## config.mk

```make
export PLATFORM = ihp-sg13g2
export DESIGN_NAME = otter_fetch_stage
export DESIGN_NICKNAME = d
export VERILOG_FILES = /design/src/rtl/otter_fetch_stage.sv
export SDC_FILE = /design/constraint.sdc
export NUM_CORES = 1
export LEC_CHECK = 0
export ABC_AREA = 1
export BUFFER_PORTS_ARGS = -buffer_cell sg13g2_buf_2
export CELL_PAD_IN_SITES_DETAIL_PLACEMENT = 0
export CELL_PAD_IN_SITES_GLOBAL_PLACEMENT = 2
export CORE_AREA = 18 18 240 243
export DETAILED_ROUTE_END_ITERATION = 8
export DIE_AREA = 0 0 258 261
export PLACE_DENSITY_LB_ADDON = 0.2
export SYNTH_ARGS = -nofsm -noshare
export SYNTH_HDL_FRONTEND = slang
export SYNTH_SLANG_ARGS = --single-unit
```

## constraint.sdc

```tcl
create_clock -name CLK -period 3 [get_ports CLK]
set_input_delay 0.15 -clock CLK [delete_from_list [all_inputs] [get_ports CLK]]
set_output_delay 0.15 -clock CLK [all_outputs]
set_load 0.05 [all_outputs]
```

## src/rtl/otter_fetch_stage.sv

```systemverilog
// Instruction-fetch stage of the pipelined OTTER RV32I core.
// Owns the PC, drives a 1-cycle-latency synchronous instruction memory and
// loads the IF/ID register. A skid register catches the word that arrives
// while decode is stalled. Any non-zero PC_SOURCE redirects fetch and squashes
// both the in-flight read and the IF/ID entry.
module otter_fetch_stage #(
    parameter logic [31:0] RESET_VECTOR = 32'h0000_0000
) (
    input  logic        CLK,
    input  logic        RST,
    input  logic [1:0]  PC_SOURCE,
    input  logic [31:0] JALR_TARGET,
    input  logic [31:0] BRANCH_TARGET,
    input  logic [31:0] JAL_TARGET,
    input  logic        STALL,
    output logic [31:0] IMEM_ADDR,
    output logic        IMEM_RD_EN,
    input  logic [31:0] IMEM_DATA,
    output logic [31:0] IF_ID_PC,
    output logic [31:0] IF_ID_PC_PLUS4,
    output logic [31:0] IF_ID_INSTR,
    output logic        IF_ID_VALID
);

    // p0: address being issued to instruction memory
    logic [31:0] r_pc_p0;

    // p1: read in flight, plus skid register for stalled data
    logic [31:0] r_f_pc_p1;
    logic        r_f_vld_p1;
    logic [31:0] r_hold_instr_p1;
    logic        r_hold_vld_p1;

    // p2: IF/ID register
    logic [31:0] r_ifid_pc_p2;
    logic [31:0] r_ifid_pc4_p2;
    logic [31:0] r_ifid_instr_p2;
    logic        r_ifid_vld_p2;

    logic        w_redirect;
    logic [31:0] w_target;
    logic [31:0] w_jalr_tgt;
    logic        w_capture;

    assign w_redirect = (PC_SOURCE != 2'd0);
    // jalr targets are halfword-aligned by the ISA: drop the low bit
    assign w_jalr_tgt = JALR_TARGET & ~32'h0000_0001;
    // Only the first stall cycle with a live read has the word on the bus
    assign w_capture  = STALL && r_f_vld_p1 && !r_hold_vld_p1;

    assign IMEM_ADDR      = r_pc_p0;
    assign IMEM_RD_EN     = !STALL && !RST;
    assign IF_ID_PC       = r_ifid_pc_p2;
    assign IF_ID_PC_PLUS4 = r_ifid_pc4_p2;
    assign IF_ID_INSTR    = r_ifid_instr_p2;
    assign IF_ID_VALID    = r_ifid_vld_p2;

    // Select the redirect target from the branch condition generator
    always_comb begin
        w_target = 32'h0000_0000;
        case (PC_SOURCE)
            2'd1:    w_target = w_jalr_tgt;
            2'd2:    w_target = BRANCH_TARGET;
            2'd3:    w_target = JAL_TARGET;
            default: w_target = 32'h0000_0000;
        endcase
    end

    // PC, valid bits and IF/ID register: redirect beats stall, stall freezes
    always_ff @(posedge CLK or posedge RST) begin
        if (RST) begin
            r_pc_p0         <= RESET_VECTOR;
            r_f_vld_p1      <= 1'b0;
            r_hold_vld_p1   <= 1'b0;
            r_ifid_pc_p2    <= 32'h0000_0000;
            r_ifid_pc4_p2   <= 32'h0000_0000;
            r_ifid_instr_p2 <= 32'h0000_0000;
            r_ifid_vld_p2   <= 1'b0;
        end else if (w_redirect) begin
            r_pc_p0       <= w_target;
            r_f_vld_p1    <= 1'b0;
            r_hold_vld_p1 <= 1'b0;
            r_ifid_vld_p2 <= 1'b0;
        end else if (!STALL) begin
            r_pc_p0         <= r_pc_p0 + 32'd4;
            r_f_vld_p1      <= 1'b1;
            r_ifid_pc_p2    <= r_f_pc_p1;
            r_ifid_pc4_p2   <= r_f_pc_p1 + 32'd4;
            r_ifid_instr_p2 <= r_hold_vld_p1 ? r_hold_instr_p1 : IMEM_DATA;
            r_ifid_vld_p2   <= r_f_vld_p1;
            r_hold_vld_p1   <= 1'b0;
        end else if (w_capture) begin
            r_hold_vld_p1 <= 1'b1;
        end
    end

    // In-flight address and skid data; qualified by their valid bits
    always_ff @(posedge CLK) begin
        if (!w_redirect) begin
            if (!STALL) begin
                r_f_pc_p1 <= r_pc_p0;
            end else if (w_capture) begin
                r_hold_instr_p1 <= IMEM_DATA;
            end
        end
    end

endmodule

```

# After elaboration in Yosys (flattened, before gate mapping)
# Cells that the tools add are included.
# op_classes
addsub	2
n_mul	0
n_div	0
n_lt_le_gt_ge	0
n_eq_ne	5
shift	0
n_mux	11
bitwise	2
n_reduce_logical	9
# op_table
cell	n
$mux W32	3
$pmux W32 S3	1
$add A32 B3 Y32 const B	2
$mux W1	7
$eq A2 B2 Y1 const B	2
$logic_and A1 B1 Y1	3
$logic_not A1 Y1	3
$ne A3 B1 Y1 const B	1
$reduce_and A3 Y1	1
$eq A2 B1 Y1 const B	1
$ne A2 B1 Y1 const B	1
$not A1 Y1	2
$reduce_and A2 Y1	1
$reduce_bool A2 Y1	1
# totals
reg_bits	195
latchBits	0
ramBits	0
rom_bits	0
inputBits	133
out_inout_bits	130
elab_cells	38
memories	0

# Longest topological paths before layout
# Gate-level depths: netlist of run 1.
# depth
ltp_word	5
mapped_depth	23
mapped_depth_nobuf	22

# Least setup slack after synthesis of run 1
# No wires, ideal clock.
# synth_path
path_kind	flip-flop to flip-flop
startpoint	reg r_pc_p0[4], in the netlist IMEM_ADDR[4]
endpoint	reg r_pc_p0[31], in the netlist IMEM_ADDR[31]
setup_time_ps	122
t_arrival_ps	2342
t_required_ps	2878
path_slack_ps	536
stages_incl_launch_ff	17
n_path_buf	0
synth_period_minus_slack_ps	2464
cell_sequence	dfrbpq_1 -> inv_1 -> nor3_2 -> nand4_1 -> nor3_2 -> nand4_1 -> nor3_2 -> nand4_1 -> nor3_2 -> nand3_1 -> nor3_2 -> nand3_1 -> nor3_2 -> nand2_2 -> nand2_2 -> nand3_1 -> a21oi_2
# synth_between
elab_chain_cells	3
# synth_lines
element	line_no	rtl
start, declared	26	logic [31:0] r_pc_p0;
start signal, assigned	80	r_pc_p0 <= w_target;
start signal, assigned	85	r_pc_p0 <= r_pc_p0 + 32'd4;
$add A32 B3 Y32	85	
$mux W32	84	end else if (!STALL) begin
$mux W32	79	end else if (w_redirect) begin
# No other way between the ends. The select of a mux whose other input is x is not followed.
# A chain may end at the register's enable or synchronous reset.

# Final worst setup path of run 1
# layout_path
startpoint	reg r_f_pc_p1[2]
endpoint	reg r_ifid_pc4_p2[31], in the netlist IF_ID_PC_PLUS4[31]
# layout_between
elab_chain_cells	1
# layout_lines
element	line_no	rtl
start, declared	29	logic [31:0] r_f_pc_p1;
start signal, assigned	101	r_f_pc_p1 <= r_pc_p0;
$add A32 B3 Y32	88	r_ifid_pc4_p2 <= r_f_pc_p1 + 32'd4;
end signal, assigned	88	
end, declared	36	logic [31:0] r_ifid_pc4_p2;
# No other way between the ends.

==> results of run 1 <==
## critical path: stages, from the launching register on
cell and delay [ns]:
sg13g2_dfrbpq_1 0.23, sg13g2_nand2_2 0.09, sg13g2_nor2_2 0.08, sg13g2_nand2_2 0.08
sg13g2_nor2_2 0.08, sg13g2_nand2_2 0.07, sg13g2_nor2_2 0.07, sg13g2_nand2_2 0.07
sg13g2_nor2_2 0.07, sg13g2_nand2_2 0.08, sg13g2_nor2_2 0.09, sg13g2_nand3_1 0.16
sg13g2_nor2_2 0.13, sg13g2_nand4_1 0.17, sg13g2_nor3_2 0.18, sg13g2_nand4_1 0.20
sg13g2_nor3_2 0.19, sg13g2_nand4_1 0.15, sg13g2_buf_2 0.12, sg13g2_nor2_2 0.06
sg13g2_nand2_1 0.07, sg13g2_nand2_1 0.04, sg13g2_nand3_1 0.06
## logic make-up after synthesis
| group | count (synthesis) |
|---|---|
| other | 1 |
| muxes | 39 |
| buffers and inverters | 193 |
| DFF | 193 |
| AOI/OAI and AO/OA | 251 |
| xor gates and xnor gates | 11 |
| and+or+nand+nor | 306 |
## where the power goes
group	switching, mW	total (mW)	internal, mW
Sequential	0.191	4.27	4.08
Combinational	0.994	1.48	0.486
Clock	0.821	2.41	1.58
## path summary, 6_finish.rpt
check	startpoint	to	slack, ns	cells after the start
setup / recovery	r_f_pc_p1[2]	IF_ID_PC_PLUS4[31]	0.32	22
hold / removal	JALR_TARGET[10]	IMEM_ADDR[10]	0.01	3
setup reg to reg	r_f_pc_p1[2]	IF_ID_PC_PLUS4[31]	0.32	22
hold reg to reg	r_hold_instr_p1[15]	r_hold_instr_p1[15]	0.29	2
max in group asynchronous	RST	IF_ID_PC[22]	2.01	5
min in group asynchronous	RST	IF_ID_VALID	0.17	2
## area by class of cell
cell class / instances / area, um^2
Fill cell: 3089 / 27500
Sequential cell: 193 / 9450
Multi-Input combinational cell: 607 / 5940
Timing Repair Buffer: 419 / 3890
Clock buffer: 49 / 1500
Inverter: 132 / 719
Tie cell: 64 / 464
Clock inverter: 1 / 5.44
## layer usage
metal	track usage [%]	wire length, um
Metal5	0	0
Metal4	0	164
Metal3	14.5	20500
Metal2	17.4	20400
## timing repair
action	CTS	global route
hold buffers	37	2
setup endpoints to repair	0	4
hold endpoints to repair	34	2
setup buffers	0	9
## cells in the final DEF, fill, tap and decap left out, types with 4 or more instances in the layout
cell                  instances
sg13g2_nand3_1               46
sg13g2_buf_2                265
sg13g2_nand2_1              150
sg13g2_inv_1                133
sg13g2_a21oi_1               57
sg13g2_a21o_1                24
sg13g2_buf_16                16
sg13g2_nor3_2                 8
sg13g2_dlygate4sd3_1         39
sg13g2_tiehi                 64
sg13g2_mux2_1                39
sg13g2_dfrbpq_1             193
sg13g2_nor2b_1                5
sg13g2_nor2_2                 7
sg13g2_buf_8                 34
sg13g2_buf_1                114
sg13g2_nor2_1                64
sg13g2_nand2_2                8
sg13g2_xnor2_1               10
sg13g2_nand2b_1               4
sg13g2_a221oi_1              27
sg13g2_a22oi_1               31
sg13g2_o21ai_1              111
sg13g2_nand4_1                6
## state kept, by name, indices dropped and copies added, names as in the netlist
signal and flops:
IF_ID_INSTR 32, r_f_vld_p1 1, r_hold_vld_p1 1, r_hold_instr_p1 32, r_f_pc_p1 32, IF_ID_PC 32
IMEM_ADDR 32, IF_ID_PC_PLUS4 30, IF_ID_VALID 1
## through the flow
stage	hold slack, ns	instance area (um^2)	std cells
6_report	0.0129	22000	1465
3_3_place_gp	0.279	19800	1367
5_1_grt	0.00201	22000	1465
4_1_cts	0.00298	21900	1454
3_5_place_dp	0.281	19800	1367
2_1_floorplan	0.267	17100	1057
==> results, run 1 <==
- The buffer type at the clock tree root is sg13g2_buf_8.
- After detailed routing, the number of vias per cell comes to 5.46.
- The minimum setup slack after placement is 0.256 ns.
- The die is 258 um wide.
- The number of max-fanout violations in the final report is 1.
- The largest clock skew in the final design is 0.00932 ns.
- The compound-cell area share of the yosys netlist is 15.5%.
- The data arrival time of the worst path is 2.92 ns.
- The proportion of synthesized area in mux cells is 4.26%.
- The gate count of the mapped netlist is 994.
- The combinational family with the most area after synthesis is compound AO/OA/AOI/OAI gates.
- The number of synthesized register bits is 193.
- The region available for standard cell placement spans 0.0495 mm^2.
- The final weighted congestion in routability-driven placement is 0.605.
- Summed over all instances, the cell type with the most area after synthesis is sg13g2_dfrbpq_1.
- The H-tree was split into 5 levels.
- The synthesized-area fraction occupied by xor and xnor cells is 0.962%.
- The initial cell density of the core is 33.6%.
- The number of nets in the layout is 1599.
- The share of synthesized area in the top cell type comes to 57.0%.
- The count of buffers inserted at the top-level ports is 261.
- The synthesized area is 0.0166 mm^2.
- The residual overflow from global routing is 0.
- The post-synthesis simple-gate area fraction is 15.1%.
- The buffer depth of the longest clock path is 3.
- The path class of the tightest hold or removal check is input pin to flip-flop.
- The full die area is 0.0673 mm^2.
- The synthesized area divided by synthesized cell count is 16.7 um^2.
- STA classifies the critical path endpoint as a flip-flop.
- The flip-flop cell with the highest count after synthesis is sg13g2_dfrbpq_1.
- The tool flagged a number of max-cap violations equal to 0.
- The height of the die is 261 um.
- After detailed routing, the average wire length per cell comes to 28.0 um.
- The first-pass iteration count of the detailed router is 4.
- The post-layout worst setup margin is 0.324 ns.
- The post-route fraction of the period consumed by the critical path is 89.2%.
- The clock drives 193 sinks.
- Sorting the synthesized cells by how often they occur yields sg13g2_dfrbpq_1 (193), sg13g2_nand2_1 (150), sg13g2_inv_1 (132), sg13g2_o21ai_1 (111), sg13g2_nor2_1 (64).
- The pin count of the biggest net entering global routing is 17.
- The wire-length estimate of the detail-placed layout is 32700 um.
- In this run the tightest slew margin relative to its limit is 85.0%.
- The clock tree from TritonCTS is built.
- The initial antenna violation count is 0.
- Static timing analysis puts the maximum clock frequency at 374 MHz.
- The largest fanout of any net on the critical path is 5.
- During I/O placement, the number of pins put on the boundary was 263.
- The latest clock arrival within the worst-skew pair is 0.37 ns.
- IR analysis of the VDD net gives a maximum drop of 6260 uV.
- The worst setup path is launched from a flip-flop.
- Buffers inserted during clock tree synthesis total 49.
- The final total power is 8.16 mW.
- The clock-pin slew on the worst setup and hold paths is 0.04 ns.
- In the global route stage, overall resource usage came out at 7.91%.
- For this floorplan the total number of well-tap instances is 0.
- The number of global-route vias before repair is 8481.
- The total power divided by cell area is 371 mW/mm^2.
- From synthesis to final layout, the design area changed by 32.5%.
- After detailed routing, the total wire length is 41000 um.
- The count of endpoints failing hold in the final timing report came to 0.
- The global-route wire length before repair is 60800 um.
- The final number of max-transition violations is 0.
- The run finished, with violations left.
- By instance count, the leading cell after synthesis is sg13g2_dfrbpq_1.
- The number of nets with antenna violations after routing is 0.
- After routing, the total negative slack on setup checks comes to 0 ns.
- Yosys attributes the largest share of cell area to sg13g2_dfrbpq_1 (57%), sg13g2_nand2_1 (6.6%), sg13g2_o21ai_1 (6.1%).
- The number of gates resized after cts is 0.
- Summed over all cells, the static leakage comes to 1830 nW.
- Setup repair after global routing could not meet its margin everywhere.
- The post-route minimum period is 2.68 ns.
- The number of DRC markers in iteration 0 is 272.
- The repair_antennas step left the layout with diodes totalling 0.
- For the worst setup path, the data required time is 3.24 ns.
- At the end of the flow the core is filled with cells to 44.4%.
- The count of unique library cells instantiated by Yosys is 30.
- The checks that failed: max-fanout violations.
- The number of setup violations in the final report is 0.
- The slew at the pin closest to its max-slew limit is 0.376 ns.
- The DRC violation count after routing is 0.
- Summing over every cut layer, the via total after detailed routing is 8002.
- The critical path is of the flip-flop to flip-flop type.
- The part of the Yosys area used for sequential elements is 57.0%.
- The count of standard-cell rows is 59.
- For this run, the number of Yosys warnings is 1.
- The share of layout cells above drive strength 1 is 23.1%.
(Power assumes the default switching activity.)
==> run 2, diff against run 1 <==
--- a/config.mk
+++ b/config.mk
@@ -7,11 +7,13 @@
 export LEC_CHECK = 0
 export ABC_AREA = 1
 export BUFFER_PORTS_ARGS = -buffer_cell sg13g2_buf_2
+export CAP_MARGIN = 20
 export CELL_PAD_IN_SITES_DETAIL_PLACEMENT = 0
 export CELL_PAD_IN_SITES_GLOBAL_PLACEMENT = 2
-export CORE_AREA = 18 18 240 243
+export CORE_AREA = 18 18 237 240
+export CTS_BUF_LIST = sg13g2_buf_8
 export DETAILED_ROUTE_END_ITERATION = 8
-export DIE_AREA = 0 0 258 261
+export DIE_AREA = 0 0 255 258
 export PLACE_DENSITY_LB_ADDON = 0.2
 export SYNTH_ARGS = -nofsm -noshare
 export SYNTH_HDL_FRONTEND = slang
==> results, run 2 (synthesis results as in run 1) <==
- The final weighted congestion in routability-driven placement came to 0.617 (+2.0%).
- The largest fanout of any net on the critical path is 5 (unchanged).
- Clock tree synthesis selected as its root buffer the cell sg13g2_buf_8.
- The worst path required time was 3.18 ns (-0.06 ns).
- The latest clock arrival within the worst-skew pair is 0.30 ns (-0.07 ns).
- The startpoint of the tightest hold check path is IMEM_DATA[24].
- The area occupied by registers is 0.00945 mm^2 (unchanged).
- The diode insertion count for antenna repair is 0 (unchanged).
- The count of filler cells inserted in the layout is 3005 (-2.7%).
- The tap cell count came to 0 (unchanged).
- The post-route minimum period is 2.68 ns (+0.00766 ns).
- The total I/O pin count is 263 (unchanged).
- The count of standard-cell rows was 58 (-1.7%).
- Leaving out fill and tap cells, the most frequent cell in the layout is sg13g2_buf_2.
- The count of buffers inserted at the top-level ports is 261 (unchanged).
- The count of endpoints failing hold in the final timing report was 0 (unchanged).
- The initial antenna violation count came to 0 (unchanged).
- The vias after detailed routing was 7871 (-1.6%).
- The maximum clock frequency came to 373 MHz (-0.29%).
- The filler-free cell count of the finished design is 1415 (-3.4%).
- The path with the worst hold slack has its endpoint at r_hold_instr_p1[24].
- Relative to the synthesized area, the layout overhead comes to 26.0%.
- The number of gates resized after cts was 0 (unchanged).
- The kind of start point of the critical path is a flip-flop.
- The data arrival time of the worst path is 2.87 ns (-0.05 ns).
- The cell leakage power is 1780 nW (-2.7%).
- The relative slew slack came to 85.6% (+0.57 points).
- The height of the die was 258 um (-1.1%).
- The DRC violation count after routing is 0 (unchanged).
- The setup slack on the worst flop-to-flop path was 0.32 ns (about the same).
- The via-per-instance ratio is 5.56 (+1.8%).
- The number of levels the H-tree was split into was 5 (unchanged).
- Setup repair after global routing left no endpoint under its margin.
- The startpoint of the lowest-slack register-to-register path is r_f_pc_p1[2].
- The number of clock buffers inserted by TritonCTS came to 49 (unchanged).
- The number of violations of the max-capacitance limit came to 0 (unchanged).
- The clock-pin slew on the worst setup and hold paths is 0.03 ns (about the same).
- The run finished, with violations left.
- The first-pass iteration count of the detailed router is 4 (unchanged).
- The peak supply drop is 17200 uV (+170%).
- The slew at the pin closest to its max-slew limit came to 0.361 ns (-0.0142 ns).
- The global-route wire length before repair is 60600 um (-0.26%).
- Leaving out fill and tap cells, the most frequent cells in the layout are sg13g2_buf_2 (264), sg13g2_dfrbpq_1 (193), sg13g2_nand2_1 (150), sg13g2_inv_1 (133), sg13g2_o21ai_1 (111).
- The residual overflow from global routing came to 0 (unchanged).
- The die extent in x is 255 um (-1.2%).
- The count of placed standard cells including taps is 1363 (-0.29%).
- The class of the most critical setup path is flip-flop to flip-flop.
- The global-route usage over all layers is 8.15% (+0.24 points).
- The hold-critical path depth is 3 (unchanged).
- The initial cell density of the core is 34.7% (+1.1 points).
- The kind of capture point of the worst setup path is a flip-flop.
- The number of global-route vias before repair is 8706 (+2.7%).
- The largest clock skew in the final design is 0.00661 ns (-0.00272 ns).
- The pin count of the biggest net entering global routing is 17 (unchanged).
- The core outline area is 0.0479 mm^2 (-3.2%).
- The clock net sink count came to 193 (unchanged).
- The detailed placer's ending HPWL is 32900 um (+0.80%).
- The checks that failed: max-fanout violations.
- TritonCTS built the clock tree.
- The end of the worst register-to-register path is IF_ID_PC_PLUS4[31].
- The final wirelength was 40500 um (-1.3%).
- The total negative slack was 0 ns (unchanged).
- The average routed wire per standard cell is 28.6 um (+2.2%).
- The number of DRC markers in iteration 0 is 297 (+9.2%).
- The number of nets with antenna violations after routing is 0 (unchanged).
- The final core area utilization is 43.7% (-0.77 points).
- The total area of multi-input combinational cells came to 0.00594 mm^2 (unchanged).
- The final number of max-transition violations came to 0 (unchanged).
- The share of layout cells above drive strength 1 was 24.0% (+0.82 points).
- The buffer depth of the longest clock path is 3 (unchanged).
- The number of nets in the layout is 1549 (-3.1%).
- The class of the worst hold path is input pin to flip-flop.
- The post-route fraction of the period consumed by the critical path is 89.5% (+0.26 points).
- The full die area came to 0.0658 mm^2 (-2.3%).
- The total power divided by cell area was 366 mW/mm^2 (-1.3%).
- The worst reg-to-reg path cell count came to 21 (-4.5%).
- The number of setup violations in the final report was 0 (unchanged).
- The number of max-fanout violations in the final report is 1 (unchanged).
## run 2: changes by cell type in the layout (fill, tap and decap cells not counted), sizes merged
| cell | previous run | this run |
|---|---|---|
| dlygate4sd3 | 39 | 0 |
| buf | 429 | 418 |
## run 2: what timing repair did
action,in CTS,in global routing
hold buffers,0,0
setup buffers,0,2
setup endpoints to repair,0,2
## run 2: final cells by class
type	count	area share, %
Sequential cell	193	45.2
Inverter	132	3.44
Clock buffer	49	5.53
Clock inverter	1	0.0260
Tie cell	64	2.22
Multi-Input combinational cell	607	28.4
Timing Repair Buffer	369	15.2
## run 2: worst max-delay path by stage
stage | startpoint | end | slack, ns | cells after the start
global placement | r_f_pc_p1[2] | IF_ID_PC_PLUS4[31] | 0.37 | 21
global route | r_f_pc_p1[2] | IF_ID_PC_PLUS4[30] | 0.04 | 21
CTS | IMEM_ADDR[4] | IMEM_ADDR[31] | 0.27 | 16
detailed placement | IMEM_ADDR[4] | IMEM_ADDR[31] | 0.28 | 16
floorplan | RST | IF_ID_INSTR[0] | 0.44 | 1
finish | r_f_pc_p1[2] | IF_ID_PC_PLUS4[31] | 0.32 | 21
## run 2: where the power goes
group          internal, mW  switching [mW]  total (mW)
sequential             4.08           0.197        4.28
combinational         0.456           0.990        1.45
clock                  1.20           0.738        1.94
total                  5.74            1.92        7.66
## run 2: routing by layer
layer   wire length (um)  GRT usage, %
Metal4               162             0
Metal5                13             0
Metal3             21000          15.2
Metal2             19400          17.5
## run 2: through the flow
| step | power (mW) | setup slack [ns] | instance area, um^2 | hold WS, ns |
|---|---|---|---|---|
| 6_report | 7.66 | 0.316 | 20900 | 0.0384 |
| 5_1_grt | 7.99 | 0.0441 | 20900 | 0.00162 |
| 4_1_cts | 7.74 | 0.268 | 20900 | 0.00608 |
| 3_5_place_dp | 5.78 | 0.284 | 19700 | 0.282 |
| 3_3_place_gp | 5.77 | 0.366 | 19700 | 0.278 |
| 2_1_floorplan | 5.26 | 0.436 | 17100 | 0.267 |
## run 2: worst max-delay path, stage by stage (launching register included)
cell and delay [ns]:
sg13g2_dfrbpq_1 0.23, sg13g2_nand2_2 0.10, sg13g2_nor2_2 0.08, sg13g2_nand2_2 0.08, sg13g2_nor2_2 0.08, sg13g2_nand2_2 0.08, sg13g2_nor2_2 0.07, sg13g2_nand2_2 0.07
sg13g2_nor2_2 0.07, sg13g2_nand2_2 0.09, sg13g2_nor2_2 0.09, sg13g2_nand3_1 0.20, sg13g2_nor2_2 0.15, sg13g2_nand4_1 0.17, sg13g2_nor3_2 0.19, sg13g2_nand4_1 0.19
sg13g2_nor3_2 0.14, sg13g2_nand4_1 0.22, sg13g2_nor2_2 0.10, sg13g2_nand2_1 0.08, sg13g2_nand2_1 0.04, sg13g2_nand3_1 0.06
==> run 3, diff against run 2 <==
--- a/config.mk
+++ b/config.mk
@@ -14,7 +14,7 @@
 export CTS_BUF_LIST = sg13g2_buf_8
 export DETAILED_ROUTE_END_ITERATION = 8
 export DIE_AREA = 0 0 255 258
-export PLACE_DENSITY_LB_ADDON = 0.2
+export PLACE_DENSITY_LB_ADDON = 0.1
 export SYNTH_ARGS = -nofsm -noshare
 export SYNTH_HDL_FRONTEND = slang
 export SYNTH_SLANG_ARGS = --single-unit
==> results, run 3 (synthesis results as in run 1) <==
- The flow ran to the end, but the final reports show violations.
- The checks that failed: max-fanout violations.
- The post-CTS setup-driven buffer insertion count is 0 (unchanged).
- The number of nets in the layout is 1559 (+0.65%).
- The average routed wire per standard cell is 29.3 um (+2.3%).
- The clock net sink count is 193 (unchanged).
- The post-route fraction of the period consumed by the critical path was 90.4% (+0.96 points).
- The largest clock skew in the final design was 0.00577 ns (-0.000836 ns).
- The count of standard-cell rows is 58 (unchanged).
- The total power divided by cell area came to 365 mW/mm^2 (-0.38%).
- The DRC violation count after routing is 0 (unchanged).
- The height of the die came to 258 um (unchanged).
- The tightest min-delay check is of the input pin to flip-flop type.
- The final total power came to 7.66 mW (about the same).
- The data arrival time of the worst path is 2.89 ns (+0.02 ns).
- The initial cell density of the core is 34.7% (unchanged).
- The count of endpoints failing hold in the final timing report is 0 (unchanged).
- The peak supply drop is 5740 uV (-67%).
- The clock tree from TritonCTS is built.
- The count of filler cells inserted in the layout is 2989 (-0.53%).
- The global-route wire length before repair was 60900 um (+0.51%).
- The detailed placer's ending HPWL is 33700 um (+2.2%).
- The latest clock arrival within the worst-skew pair was 0.30 ns (about the same).
- The final weighted congestion in routability-driven placement was 0.573 (-7.2%).
- The buffer type at the clock tree root is sg13g2_buf_8.
- STA classifies the critical path endpoint as a flip-flop.
- The count of buffers inserted at the top-level ports is 261 (unchanged).
- STA classifies the critical path startpoint as a flip-flop.
- The number of violations of the max-capacitance limit is 0 (unchanged).
- The number of levels the H-tree was split into is 5 (unchanged).
- The number of max-fanout violations in the final report was 1 (unchanged).
- The class of the most critical setup path is flip-flop to flip-flop.
- The core outline area was 0.0479 mm^2 (unchanged).
- The share of layout cells above drive strength 1 is 23.9% (-0.098 points).
- The signed area change from the synthesized netlist to the final layout is 26.4%.
- The via-per-instance ratio is 5.54 (-0.36%).
- The post-layout worst setup margin is 0.287 ns (-0.0288 ns).
- The maximum clock frequency is 369 MHz (-1.1%).
- The number of nets with antenna violations after routing is 0 (unchanged).
- The final wirelength is 41700 um (+3.0%).
- The diode insertion count for antenna repair came to 0 (unchanged).
- The global-route usage over all layers is 8.27% (+0.13 points).
- The tap cell count is 0 (unchanged).
- The number of DRC markers in iteration 0 is 350 (+18%).
- The clock-pin slew on the worst setup and hold paths is 0.03 ns (about the same).
- The relative slew slack was 83.0% (-2.6 points).
- The number of clock buffers inserted by TritonCTS is 49 (unchanged).
- The count of hold-fix buffers inserted at cts is 0 (unchanged).
- The final number of max-transition violations is 0 (unchanged).
- The worst hold slack across all endpoints is 0.0369 ns (-0.00150 ns).
- The number of gates resized after cts was 0 (unchanged).
- The buffer depth of the longest clock path is 3 (unchanged).
- The full die area is 0.0658 mm^2 (unchanged).
- The cell leakage power came to 1780 nW (-0.13%).
- The total I/O pin count is 263 (unchanged).
- The worst path required time was 3.18 ns (about the same).
- The vias after detailed routing is 7898 (+0.34%).
- The number of global-route vias before repair was 8405 (-3.5%).
- The minimum setup slack after placement is 0.198 ns (-0.0860 ns).
- The first-pass iteration count of the detailed router is 4 (unchanged).
- The largest fanout of any net on the critical path is 5 (unchanged).
- The top cell types in the final layout, fill and taps aside, are sg13g2_buf_2 (267), sg13g2_dfrbpq_1 (193), sg13g2_nand2_1 (150), sg13g2_inv_1 (133), sg13g2_buf_1 (112).
- The die extent in x was 255 um (unchanged).
- The post-route minimum period is 2.71 ns (+0.0288 ns).
- The initial antenna violation count is 0 (unchanged).
- The pin count of the biggest net entering global routing is 17 (unchanged).
- The residual overflow from global routing is 0 (unchanged).
- The number of setup violations in the final report came to 0 (unchanged).
- The most common cell after layout, fill and taps aside is sg13g2_buf_2.
- The slew at the pin closest to its max-slew limit was 0.427 ns (+0.0650 ns).
run 3: area by class of cell:
type / count / area [um^2] / area share [%]
flip-flops and latches: 193 / 9450 / 45.1
multi-input cells: 607 / 5940 / 28.3
repair buffers: 379 / 3240 / 15.4
clock buffers: 49 / 1160 / 5.51
inverters: 132 / 719 / 3.43
tie cells: 64 / 464 / 2.21
clock inverters: 1 / 5.44 / 0.0259
run 3: path summary, 6_finish.rpt:
| check | startpoint | cells after the start | to | slack, ns |
|---|---|---|---|---|
| worst max-delay path | r_f_pc_p1[2] | 23 | IF_ID_PC_PLUS4[31] | 0.29 |
| worst min-delay path | IMEM_DATA[24] | 3 | r_hold_instr_p1[24] | 0.04 |
| worst max register to register | r_f_pc_p1[2] | 23 | IF_ID_PC_PLUS4[31] | 0.29 |
| worst min register to register | r_hold_instr_p1[12] | 2 | r_hold_instr_p1[12] | 0.29 |
| max in group asynchronous | RST | 5 | IF_ID_INSTR[10] | 2.03 |
| min in group asynchronous | RST | 3 | IMEM_ADDR[20] | 0.37 |
run 3: power breakdown:
group,internal [mW],switching (mW),total [mW]
Combinational,0.455,0.981,1.44
Clock,1.20,0.734,1.93
Sequential,4.08,0.204,4.29
Total,5.74,1.92,7.66
run 3: per-layer routing:
metal,vias up,wire [um],GRT usage (%)
Metal5,-,0,0
Metal4,0,590,0
Metal1,4260,-,-
Metal2,3572,22100,20.0
Metal3,66,19100,13.8
run 3: critical path, cell delays in order, from the launching register on:
cell             delay (ns)
sg13g2_dfrbpq_1        0.24
sg13g2_nand2_2         0.09
sg13g2_nor2_2          0.08
sg13g2_nand2_2         0.07
sg13g2_nor2_2          0.07
sg13g2_nand2_2         0.07
sg13g2_nor2_2          0.07
sg13g2_nand2_2         0.09
sg13g2_nor2_2          0.08
sg13g2_nand2_2         0.09
sg13g2_nor2_2          0.09
sg13g2_nand3_1         0.17
sg13g2_nor2_2          0.11
sg13g2_nand4_1         0.17
sg13g2_nor3_2          0.17
sg13g2_nand4_1         0.20
sg13g2_nor3_2          0.16
sg13g2_buf_1           0.11
sg13g2_nand4_1         0.11
sg13g2_buf_2           0.11
sg13g2_nor2_2          0.06
sg13g2_nand2_1         0.07
sg13g2_nand2_1         0.04
sg13g2_nand3_1         0.06
run 3: stage by stage:
stage          TNS [ns]  util, %  std cells  area (um^2)
6_report              0     43.8       1425        21000
5_1_grt        -0.00676     43.8       1425        21000
4_1_cts               0     43.5       1407        20800
3_5_place_dp          0     41.1       1357        19700
3_3_place_gp          0     41.1       1357        19700
2_1_floorplan         0        -       1057        17100
